===== src/rtl/vec_ram_wr_arbiter_pkg.sv =====
// Shared vector-register types: lane/vector typedefs, lane count, client ids
// and the write-sequencer state encoding.
package vec_ram_wr_arbiter_pkg;

    localparam int VEC_LANES  = 16;
    localparam int VEC_LANE_W = 8;

    typedef logic [VEC_LANE_W-1:0] vec_lane_t;
    typedef vec_lane_t [VEC_LANES-1:0] vec_t;

    typedef enum logic {
        CLIENT_ALU = 1'b0,
        CLIENT_LSU = 1'b1
    } client_id_e;

    typedef enum logic [1:0] {
        IDLE  = 2'd0,
        READ  = 2'd1,
        WRITE = 2'd2
    } wr_state_e;

endpackage


===== src/rtl/vec_ram_wr_arbiter_if.sv =====
// Request bundle of the two vector write clients (ALU writeback, load unit).
interface vec_ram_wr_arbiter_if
    import vec_ram_wr_arbiter_pkg::*;
#(
    parameter int VEC_SIZE        = VEC_LANE_W,
    parameter int VEC_INDEX_WIDTH = 4
) ();

    logic [1:0]                                i_req_valid;
    logic [1:0]                                o_req_ready;
    logic [1:0][VEC_INDEX_WIDTH-1:0]           i_req_addr;
    logic [1:0][VEC_LANES-1:0][VEC_SIZE-1:0]   i_req_data;
    logic [1:0][VEC_LANES-1:0]                 i_req_mask;

    modport master (
        output i_req_valid, i_req_addr, i_req_data, i_req_mask,
        input  o_req_ready
    );

    modport slave (
        input  i_req_valid, i_req_addr, i_req_data, i_req_mask,
        output o_req_ready
    );

endinterface


===== src/rtl/vec_ram_wr_arbiter_rr_arb2.sv =====
// Two-way round-robin grant; the last-grant pointer moves only when a grant
// is issued, and a grant always means the request is accepted.
module vec_rr_arb2 (
    input  logic       i_clk,
    input  logic       i_rst_n,
    input  logic [1:0] i_valid,
    input  logic       i_enable,
    output logic [1:0] o_grant
);

    logic       last_q;
    logic       last_d;
    logic [1:0] grant;

    always_comb begin
        grant = i_valid;
        if (i_valid == 2'b11) begin
            grant = last_q ? 2'b01 : 2'b10;
        end
        if (!i_enable) begin
            grant = 2'b00;
        end
    end

    always_comb begin
        last_d = last_q;
        if (grant[1]) begin
            last_d = 1'b1;
        end else if (grant[0]) begin
            last_d = 1'b0;
        end
    end

    // Pointer starts at client 1 so client 0 wins the first conflict.
    always_ff @(posedge i_clk or negedge i_rst_n) begin
        if (!i_rst_n) begin
            last_q <= 1'b1;
        end else begin
            last_q <= last_d;
        end
    end

    assign o_grant = grant;

endmodule


===== src/rtl/vec_ram_wr_arbiter.sv =====
// Vector RAM write-port arbiter: round-robin between two clients, full-mask
// writes go straight out, partial masks do a read-modify-write over port B.
module vec_ram_wr_arbiter
    import vec_ram_wr_arbiter_pkg::*;
#(
    parameter int VEC_SIZE        = VEC_LANE_W,
    parameter int VEC_INDEX_WIDTH = 4
) (
    input  logic                               i_clk,
    input  logic                               i_rst_n,
    vec_ram_wr_arbiter_if.slave                req_if,
    output logic                               o_ram_write_enable,
    output logic [VEC_INDEX_WIDTH-1:0]         o_ram_write_addr,
    output logic [VEC_LANES-1:0][VEC_SIZE-1:0] o_ram_write_data,
    output logic [VEC_INDEX_WIDTH-1:0]         o_ram_read_addr_b,
    input  logic [VEC_LANES-1:0][VEC_SIZE-1:0] i_ram_read_data_b,
    output logic                               o_busy,
    output logic [1:0]                         o_done
);

    wr_state_e                          state_q, state_d;
    client_id_e                         id_q, id_d;
    logic [VEC_INDEX_WIDTH-1:0]         addr_q, addr_d;
    logic [VEC_LANES-1:0][VEC_SIZE-1:0] data_q, data_d;
    logic [VEC_LANES-1:0]               mask_q, mask_d;
    logic                               we_q, we_d;
    logic [VEC_INDEX_WIDTH-1:0]         waddr_q, waddr_d;
    logic [VEC_LANES-1:0][VEC_SIZE-1:0] wdata_q, wdata_d;
    logic [VEC_INDEX_WIDTH-1:0]         raddr_q, raddr_d;
    logic [1:0]                         done_q, done_d;

    logic [1:0]                         grant;
    logic                               accept;
    client_id_e                         acc_id;
    logic [VEC_INDEX_WIDTH-1:0]         acc_addr;
    logic [VEC_LANES-1:0][VEC_SIZE-1:0] acc_data;
    logic [VEC_LANES-1:0]               acc_mask;
    logic [VEC_LANES-1:0][VEC_SIZE-1:0] merged;

    // Ready is forced low under reset and while the RMW read is in flight.
    vec_rr_arb2 u_arb (
        .i_clk    (i_clk),
        .i_rst_n  (i_rst_n),
        .i_valid  (req_if.i_req_valid),
        .i_enable (i_rst_n && (state_q != READ)),
        .o_grant  (grant)
    );

    assign req_if.o_req_ready = grant;
    assign accept   = |grant;
    assign acc_id   = client_id_e'(grant[1]);
    assign acc_addr = req_if.i_req_addr[grant[1]];
    assign acc_data = req_if.i_req_data[grant[1]];
    assign acc_mask = req_if.i_req_mask[grant[1]];

    for (genvar gi = 0; gi < VEC_LANES; gi++) begin : g_merge
        assign merged[gi] = mask_q[gi] ? data_q[gi] : i_ram_read_data_b[gi];
    end

    always_comb begin
        state_d = state_q;
        id_d    = id_q;
        addr_d  = addr_q;
        data_d  = data_q;
        mask_d  = mask_q;
        we_d    = 1'b0;
        waddr_d = waddr_q;
        wdata_d = wdata_q;
        raddr_d = raddr_q;
        done_d  = 2'b00;
        if (state_q == READ) begin
            state_d      = WRITE;
            we_d         = 1'b1;
            waddr_d      = addr_q;
            wdata_d      = merged;
            done_d[id_q] = 1'b1;
        end else begin
            state_d = IDLE;
            if (accept) begin
                id_d   = acc_id;
                addr_d = acc_addr;
                data_d = acc_data;
                mask_d = acc_mask;
                if (acc_mask == '1) begin
                    state_d        = WRITE;
                    we_d           = 1'b1;
                    waddr_d        = acc_addr;
                    wdata_d        = acc_data;
                    done_d[acc_id] = 1'b1;
                end else if (acc_mask == '0) begin
                    done_d[acc_id] = 1'b1;
                end else begin
                    // Port B address is launched with the READ cycle itself.
                    state_d = READ;
                    raddr_d = acc_addr;
                end
            end
        end
    end

    always_ff @(posedge i_clk or negedge i_rst_n) begin
        if (!i_rst_n) begin
            state_q <= IDLE;
            id_q    <= CLIENT_ALU;
            addr_q  <= '0;
            data_q  <= '0;
            mask_q  <= '0;
            we_q    <= 1'b0;
            waddr_q <= '0;
            wdata_q <= '0;
            raddr_q <= '0;
            done_q  <= 2'b00;
        end else begin
            state_q <= state_d;
            id_q    <= id_d;
            addr_q  <= addr_d;
            data_q  <= data_d;
            mask_q  <= mask_d;
            we_q    <= we_d;
            waddr_q <= waddr_d;
            wdata_q <= wdata_d;
            raddr_q <= raddr_d;
            done_q  <= done_d;
        end
    end

    assign o_ram_write_enable = we_q;
    assign o_ram_write_addr   = waddr_q;
    assign o_ram_write_data   = wdata_q;
    assign o_ram_read_addr_b  = raddr_q;
    assign o_done             = done_q;
    assign o_busy             = (state_q != IDLE) || accept;

endmodule

===== src/flat_wrapper.sv =====
// flat-port wrapper written by rule: the top's interface ports become plain ports
module vec_ram_wr_arbiter_flat import vec_ram_wr_arbiter_pkg::*;
#(
    parameter int VEC_SIZE        = VEC_LANE_W,
    parameter int VEC_INDEX_WIDTH = 4
)
  (i_clk, i_rst_n, o_ram_write_enable, o_ram_write_addr, o_ram_write_data, o_ram_read_addr_b, i_ram_read_data_b, o_busy, o_done, req_if_i_req_valid, req_if_i_req_addr, req_if_i_req_data, req_if_i_req_mask, req_if_o_req_ready);
  vec_ram_wr_arbiter_if #(.VEC_SIZE(VEC_SIZE), .VEC_INDEX_WIDTH(VEC_INDEX_WIDTH)) req_if_i ();
  input  logic i_clk;
  input  logic i_rst_n;
  output logic o_ram_write_enable;
  output logic [VEC_INDEX_WIDTH-1:0] o_ram_write_addr;
  output logic [VEC_LANES-1:0][VEC_SIZE-1:0] o_ram_write_data;
  output logic [VEC_INDEX_WIDTH-1:0] o_ram_read_addr_b;
  input  logic [VEC_LANES-1:0][VEC_SIZE-1:0] i_ram_read_data_b;
  output logic o_busy;
  output logic [1:0] o_done;
  input wire logic [$bits(req_if_i.i_req_valid)-1:0] req_if_i_req_valid;
  input wire logic [$bits(req_if_i.i_req_addr)-1:0] req_if_i_req_addr;
  input wire logic [$bits(req_if_i.i_req_data)-1:0] req_if_i_req_data;
  input wire logic [$bits(req_if_i.i_req_mask)-1:0] req_if_i_req_mask;
  output wire logic [$bits(req_if_i.o_req_ready)-1:0] req_if_o_req_ready;
  assign req_if_i.i_req_valid = req_if_i_req_valid;
  assign req_if_i.i_req_addr = req_if_i_req_addr;
  assign req_if_i.i_req_data = req_if_i_req_data;
  assign req_if_i.i_req_mask = req_if_i_req_mask;
  assign req_if_o_req_ready = req_if_i.o_req_ready;
  vec_ram_wr_arbiter #(.VEC_SIZE(VEC_SIZE), .VEC_INDEX_WIDTH(VEC_INDEX_WIDTH)) u_core (.i_clk(i_clk), .i_rst_n(i_rst_n), .req_if(req_if_i), .o_ram_write_enable(o_ram_write_enable), .o_ram_write_addr(o_ram_write_addr), .o_ram_write_data(o_ram_write_data), .o_ram_read_addr_b(o_ram_read_addr_b), .i_ram_read_data_b(i_ram_read_data_b), .o_busy(o_busy), .o_done(o_done));
endmodule

===== config.mk =====
export PLATFORM = asap7
export DESIGN_NAME = vec_ram_wr_arbiter_flat
export DESIGN_NICKNAME = d
export VERILOG_FILES = /design/src/rtl/vec_ram_wr_arbiter_pkg.sv /design/src/rtl/vec_ram_wr_arbiter_if.sv /design/src/rtl/vec_ram_wr_arbiter_rr_arb2.sv /design/src/rtl/vec_ram_wr_arbiter.sv /design/src/flat_wrapper.sv
export SDC_FILE = /design/constraint.sdc
export NUM_CORES = 1
export LEC_CHECK = 0
export BUFFER_PORTS_ARGS = -buffer_cell BUFx2_ASAP7_75t_R
export CORE_MARGIN = 2
export CORE_UTILIZATION = 45
export CORNER = WC
export DETAILED_ROUTE_END_ITERATION = 10
export HOLD_SLACK_MARGIN = 12.0
export PLACE_DENSITY = 0.81
export SYNTH_ARGS = -nofsm -noshare
export SYNTH_HDL_FRONTEND = slang
export SYNTH_SLANG_ARGS = --single-unit

===== constraint.sdc =====
# times in ps, capacitances in fF
create_clock -name i_clk -period 465 [get_ports i_clk]
set_input_delay 69.75 -clock i_clk [delete_from_list [all_inputs] [get_ports i_clk]]
set_output_delay 69.75 -clock i_clk [all_outputs]
set_load 0.5 [all_outputs]

; ---- Word-level counts from Yosys, hierarchy flattened
; Index checks and enable logic that the tools add are counted.
; W data, S select, Z words.
[totals]
input_bits = 428
wordCells = 113
regBits = 291
out_inout_bits = 142
[op_classes]
muxes = 48
eq_ne = 4
order_cmp = 4
reduce_logical = 13
bitwise = 3
[op_table]
columns = op, n
row1 = $mux W128, 5
row2 = $mux W8, 16
row3 = $mux W16, 2
row4 = $mux W2, 10
row5 = $mux W4, 5
row6 = $eq A16 B16 Y1 const B, 1
row7 = $logic_not A16 Y1, 1
row8 = $mux W1, 8
row9 = $reduce_bool A2 Y1, 4
row10 = $lt A1 B2 Y1 const B, 2
row11 = $reduce_and A2 Y1, 2
row12 = $reduce_and A4 Y1, 1
row13 = $logic_and A1 B1 Y1, 3
row14 = $not A1 Y1, 3
row15 = $demux W1 S1, 2
row16 = $eq A2 B1 Y1 const B, 1
row17 = $eq A2 B2 Y1 const B, 1
row18 = $ge A1 B1 Y1 const B, 2
row19 = $ne A2 B1 Y1 const B, 1
row20 = $reduce_or A2 Y1, 1
row21 = $logic_or A1 B1 Y1, 1

; ---- Longest topological paths before layout
[logic_depth]
ltp_word = 11
depth_mapped = 12
mapped_depth_nobuf = 8

; ---- Modules after synthesis
; From an unflattened synthesis, not the netlist that was laid out.
[unflattened]
hier_cells = 1898
area_unflattened_um2 = 254.100
[modules_own_cells]
columns = module, n_inst, area_per_inst_um2, cells_per_inst, seq_area_each_um2
row1 = vec_ram_wr_arbiter, 1, 252.817, 1887, 109.554
row2 = vec_rr_arb2, 1, 1.283, 11, 0.379

; ---- Least setup slack after synthesis
; OpenSTA, ideal clock, no wires.
[synth_path]
kind = reg-to-reg
start = reg u_core.u_arb.last_q
end = reg u_core.mask_q[10]
setup_ps = 34.2
synth_period_minus_slack_ps = 515.0
n_path_buf = 5
arrival_time_ps = 480.8
path_stages_with_launch = 9
setup_slack_ps = -50.0
required_time_ps = 430.8
cell_sequence = DFFASRHQNx1 -> OA21x2 -> BUFx2 -> NAND2x2 -> BUFx2 -> BUFx2 -> BUFx2 -> BUFx2 -> OA21x2
[synth_between]
elab_chain_len = 5
elab_cells_between_ends = 7
classes_between = mux: 5 / reduce/logical: 2
[synth_lines]
columns = element, line
row1 = start: declaration, vec_ram_wr_arbiter_rr_arb2.sv:11  ; logic last_q;
row2 = start signal: assignment, vec_ram_wr_arbiter_rr_arb2.sv:39  ; last_q <= last_d;
row3 = $mux W2 *, vec_ram_wr_arbiter_rr_arb2.sv:18  ; grant = last_q ? 2'b01 : 2'b10;
row4 = $mux W2 *, vec_ram_wr_arbiter_rr_arb2.sv:17  ; if (i_valid == 2'b11) begin
row5 = $mux W2 *, vec_ram_wr_arbiter_rr_arb2.sv:20  ; if (!i_enable) begin
row6 = $mux W16 (not written as such) / $reduce_or A2 Y1 (equally long branches), "vec_ram_wr_arbiter.sv:54, vec_ram_wr_arbiter.sv:50"
row7 = $mux W16 (not written as such) / $reduce_and A2 Y1 (equally long branches), -
row8 = end signal: assignment, vec_ram_wr_arbiter.sv:118  ; mask_q <= mask_d;
row9 = end: declaration, vec_ram_wr_arbiter.sv:25  ; logic [VEC_LANES-1:0] mask_q, mask_d;
; Mark *: on every way between the ends. The rest lies on a longest branch, timed or not. The select of a mux whose other input is x is not followed.
; A chain may end at the register's enable or synchronous reset.

; ---- Final worst setup path
[layout_path]
start = reg u_core.state_q[1]
end = reg u_core.wdata_q (netlist bit u_core.o_ram_write_data[102])
[layout_between]
elab_chain_len = 8
elab_cells_between_ends = 16
classes_between = eq/ne: 3 / mux: 8 / reduce/logical: 5
[layout_lines]
columns = element, line
row1 = start: declaration, vec_ram_wr_arbiter.sv:21  ; wr_state_e state_q, state_d;
row2 = start signal: assignment, vec_ram_wr_arbiter.sv:114  ; state_q <= state_d;
row3 = $ne A2 B1 Y1, vec_ram_wr_arbiter.sv:45  ; .i_enable (i_rst_n && (state_q != READ)),
row4 = $logic_and A1 B1 Y1, vec_ram_wr_arbiter.sv:45
row5 = $mux W2, vec_ram_wr_arbiter_rr_arb2.sv:20
row6 = $mux W16 (not written as such) / $mux W128 (equally long branches) (2 in a row), "vec_ram_wr_arbiter.sv:54, vec_ram_wr_arbiter.sv:53"
row7 = $eq A16 B16 Y1 / $mux W128 (equally long branches), vec_ram_wr_arbiter.sv:84  ; if (acc_mask == '1) begin
row8 = $reduce_bool A2 Y1 (no source line) / $mux W128 (equally long branches), -
row9 = $reduce_and A2 Y1 (no source line) / $mux W128 (equally long branches), -
row10 = end signal: assignment, vec_ram_wr_arbiter.sv:121  ; wdata_q <= wdata_d;
row11 = end: declaration, vec_ram_wr_arbiter.sv:28  ; logic [VEC_LANES-1:0][VEC_SIZE-1:0] wdata_q, wdata_d;
; Several ways; a longest one is shown, not always the timed one. The select of a mux whose other input is x is not followed.

==> flow_summary.json <==
{
  "fin_nets": 3512,
  "path_clk_slew_ps": 24,
  "final.period_utilization_pct": 116,
  "whs_path_depth": 3,
  "r2r_slack_ps": -74,
  "min_period_ps": 539,
  "fin_ws_ps": -73.8,
  "rows": 88,
  "ir_drop_v": 0.00328,
  "finalSetupViolCount": 277,
  "crit_arrival_ps": 630,
  "die_y_um": 28.1,
  "min_path_type": "primary input to flip-flop",
  "path_max_fanout": 7,
  "worst_ep_required_time_ps": 556,
  "core_um2": 570,
  "vias": 23900,
  "ff_latch_area_um2": 110,
  "p_seq_share_pct": 33.7,
  "synth_top_area_share_pct": 42.2,
  "die_w_um": 28.1,
  "netlist_instances": 2040,
  "syn-mean-instance-area_um2": 0.128,
  "hold_slack_ps": 17.6,
  "fmax_ghz": 1.86,
  "grt_max_degree": 82,
  "reg2reg_depth": 12,
  "grt_pass1_wl_mm": 12.7,
  "worst_setup_path_start_kind": "flip-flop",
  "grt_use_total_pct": 12.8,
  "portBuffers": 569,
  "p_leak_nw": 3750,
  "clk_latency_ps": 129,
  "dr.pass1.iters": 5,
  "cts_root_buffer": "BUFx8",
  "drv_cap": 0,
  "ys_types": 32,
  "slew_headroom_pct": 3.21,
  "switching_share_pct": 33.6,
  "dp.final_hpwl_mm": 6.54,
  "drt-wirelength-per-cell_um": 2.71,
  "internal_power_mw": 2.17,
  "fp.dieArea_um2": 788,
  "min_to": "u_core.data_q[64]",
  "cts_tree": "built",
  "pre_cts_slack_ps": -30.1,
  "share_comb_of_total_power_pct": 52.2,
  "netlist_area_um2": 261,
  "num_io_pins": 570,
  "gp_congestion": 0.615,
  "multi_input_area_um2": 130,
  "diodes": 0,
  "grt_remaining_overflow": 0,
  "clock-sinks": 290,
  "htreeDepth": 1,
  "r2r-start": "u_core.state_q[1]",
  "p_sw_mw": 1.10,
  "synth-seq-cells": 290,
  "nFillCells": 2783,
  "clock_skew_ps": 12.1,
  "start_util_pct": 45.8,
  "drc": 0,
  "drv_slew": 0,
  "ys_seq_area_share_pct": 42.2,
  "rr_endpoint": "u_core.o_ram_write_data[102]",
  "syn2layout_area_growth_pct": 35.3,
  "synth_top_cell_by_area": "DFFASRHQNx1",
  "drtIter0Drc": 657,
  "hp-start": "req_if_i_req_data[64]",
  "clkPwrFrac_pct": 14.1,
  "worst_pin_slew_ps": 310,
  "end_kind": "flip-flop",
  "synthFlopType": "DFFASRHQNx1",
  "rsz0062_at_grt": "true",
  "grt_pass1_vias": 21300,
  "clock_path_buffers": 3,
  "detail-route-antenna-nets": 0,
  "post_drt_via_cell_ratio": 7.29,
  "p_per_area_mw_per_mm2": 9290,
  "path_class": "flip-flop to flip-flop",
  "totalWireLength_mm": 8.86,
  "status": "complete, but fails checks",
  "cts_buffers": 19,
  "yosysWarnings": 1,
  "hold_viol": 0,
  "ys_async_sr_fraction_pct": 100,
  "violations": "negative setup slack",
  "yosys-top-cells-area": "DFFASRHQNx1, AO21x1, OA21x2",
  "drive_gt1_share_pct": 48.7
}
[layout by cell type (no fill, tap or decap), types with 2 or more instances in the layout]
cell type	count
BUFx4f	4
AND3x1	136
OAI22x1	2
TIEHIx1	290
AO31x2	5
AOI21x1	6
OAI21x1	5
AOI22x1	4
BUFx12f	50
NAND2x1	151
OR2x2	132
OA211x2	17
INVx1	161
INVx8	3
OR4x1	6
BUFx10	2
NOR2x2	3
AND2x4	3
BUFx3	21
INVx3	4
AO21x1	388
NAND3x1	2
AND2x2	125
BUFx2	791
BUFx6f	31
BUFx5	8
OR5x1	2
BUFx8	9
NOR2x1	135
OR3x1	5
INVx11	2
DFFASRHQNx1	290
AND4x1	6
OA21x2	274
BUFx16f	17
[worst max-delay path: stages (launching register included)]
cell,delay [ps]
DFFASRHQNx1,100
INVx2,25
OA21x2,43
BUFx2,32
BUFx6f,26
AND3x1,39
AOI21x1,20
OA31x2,57
BUFx3,38
BUFx6f,28
INVx8,20
BUFx12f,32
AO21x1,31
[final cells by class]
cell class                 instances  share of cell area [%]
tap                              176                    1.45
timing repair inverter             3                   0.136
clock buffer                      29                    1.99
timing repair buffer             904                    22.4
tie                              290                    3.60
multi-input combinational       1412                    37.0
clock inverter                     5                   0.194
sequential                       290                    31.2
inverter                         164                    2.09
[metal layers]
metal	GRT usage, %	vias up	wire length, µm	part of all wire, %
M1	-	8500	-	-
M5	4.47	10	538	6.1
M2	27.2	12600	2740	31
M7	0	-	0	0
M6	0	2	4	0.045
M3	24.6	2363	3960	45
M4	6.62	392	1620	18
[repair_timing]
action,CTS,global route
cloned,25,2
resized for setup,159,21
hold buffers,41,1
setup buffers,24,6
pin swaps,10,7
endpoints found under the hold margin,33,7
setup endpoints to repair,276,291
[flip-flops by register name, indices dropped and copies added, names as in the netlist]
register,flops
u_core.data_q,128
u_core.o_ram_write_data,128
u_core.mask_q,16
u_core.addr_q,4
u_core.o_ram_read_addr_b,4
u_core.o_ram_write_addr,4
u_core.o_done,2
u_core.state_q,2
u_core.id_q,1
u_core.u_arb.last_q,1
[cells by family (layout without fill, tap and decap cells)]
logic type | count (synthesis) | count (layout) | share of synthesized area, %
other | 1 | 290 | 0.0168
buffers and inverters | 337 | 1105 | 7.92
AO/OA/AOI/OAI | 704 | 704 | 26.0
AND/OR/NAND/NOR | 708 | 708 | 23.9
flip-flops | 290 | 290 | 42.2
[synthesized netlist by cell type, types with 2 or more instances]
library cell  number
AND2x2           128
INVx2              2
AO31x2             5
AO21x1           388
BUFx6f             4
NAND2x1          151
AOI21x1            6
DFFASRHQNx1      290
AND4x1             6
AOI22x1            4
OR2x2            132
AND3x1           136
INVx1            161
OR5x1              2
OA211x2           17
BUFx3              2
BUFx2            156
OR4x1              6
NAND3x1            2
BUFx4f            11
NOR2x1           137
OAI22x1            2
OA21x2           274
OAI21x1            5
OR3x1              6
[power groups by stage]
stage | Clock (mW) | Combinational (mW) | Sequential (mW)
floorplan | 0 | 1.20 | 1.09
global placement | 0 | 1.55 | 1.11
detailed placement | 0 | 1.57 | 1.11
CTS | 0.465 | 1.69 | 1.10
global route | 0.482 | 1.78 | 1.12
finish | 0.464 | 1.71 | 1.10
[stage by stage]
| step | cells | util, % | total power, mW | area (µm²) | setup TNS, ps |
|---|---|---|---|---|---|
| after floorplan | 2329 | - | 2.28 | 275 | -2738 |
| after global placement | 3142 | 57.5 | 2.66 | 328 | -2711 |
| after detailed placement | 3142 | 57.5 | 2.69 | 328 | -3608 |
| after CTS | 3264 | 61.5 | 3.25 | 350 | -7992 |
| after global routing | 3273 | 61.9 | 3.38 | 353 | -14033 |
| final | 3273 | 61.9 | 3.28 | 353 | -10099 |
[worst max-delay path by stage]
stage | startpoint | slack [ps] | cells past startpoint | to
floorplan | u_core.state_q[1] | -22 | 12 | u_core.o_ram_write_data[111]
detailed placement | u_core.u_arb.last_q | -30 | 8 | u_core.o_ram_write_data[35]
CTS | u_core.state_q[1] | -69 | 9 | o_busy
global route | u_core.state_q[1] | -90 | 9 | o_busy
global placement | req_if_i_req_valid[0] | -24 | 10 | u_core.o_ram_write_data[35]
finish | u_core.state_q[1] | -74 | 12 | u_core.o_ram_write_data[102]
(Power assumes the default switching activity.)
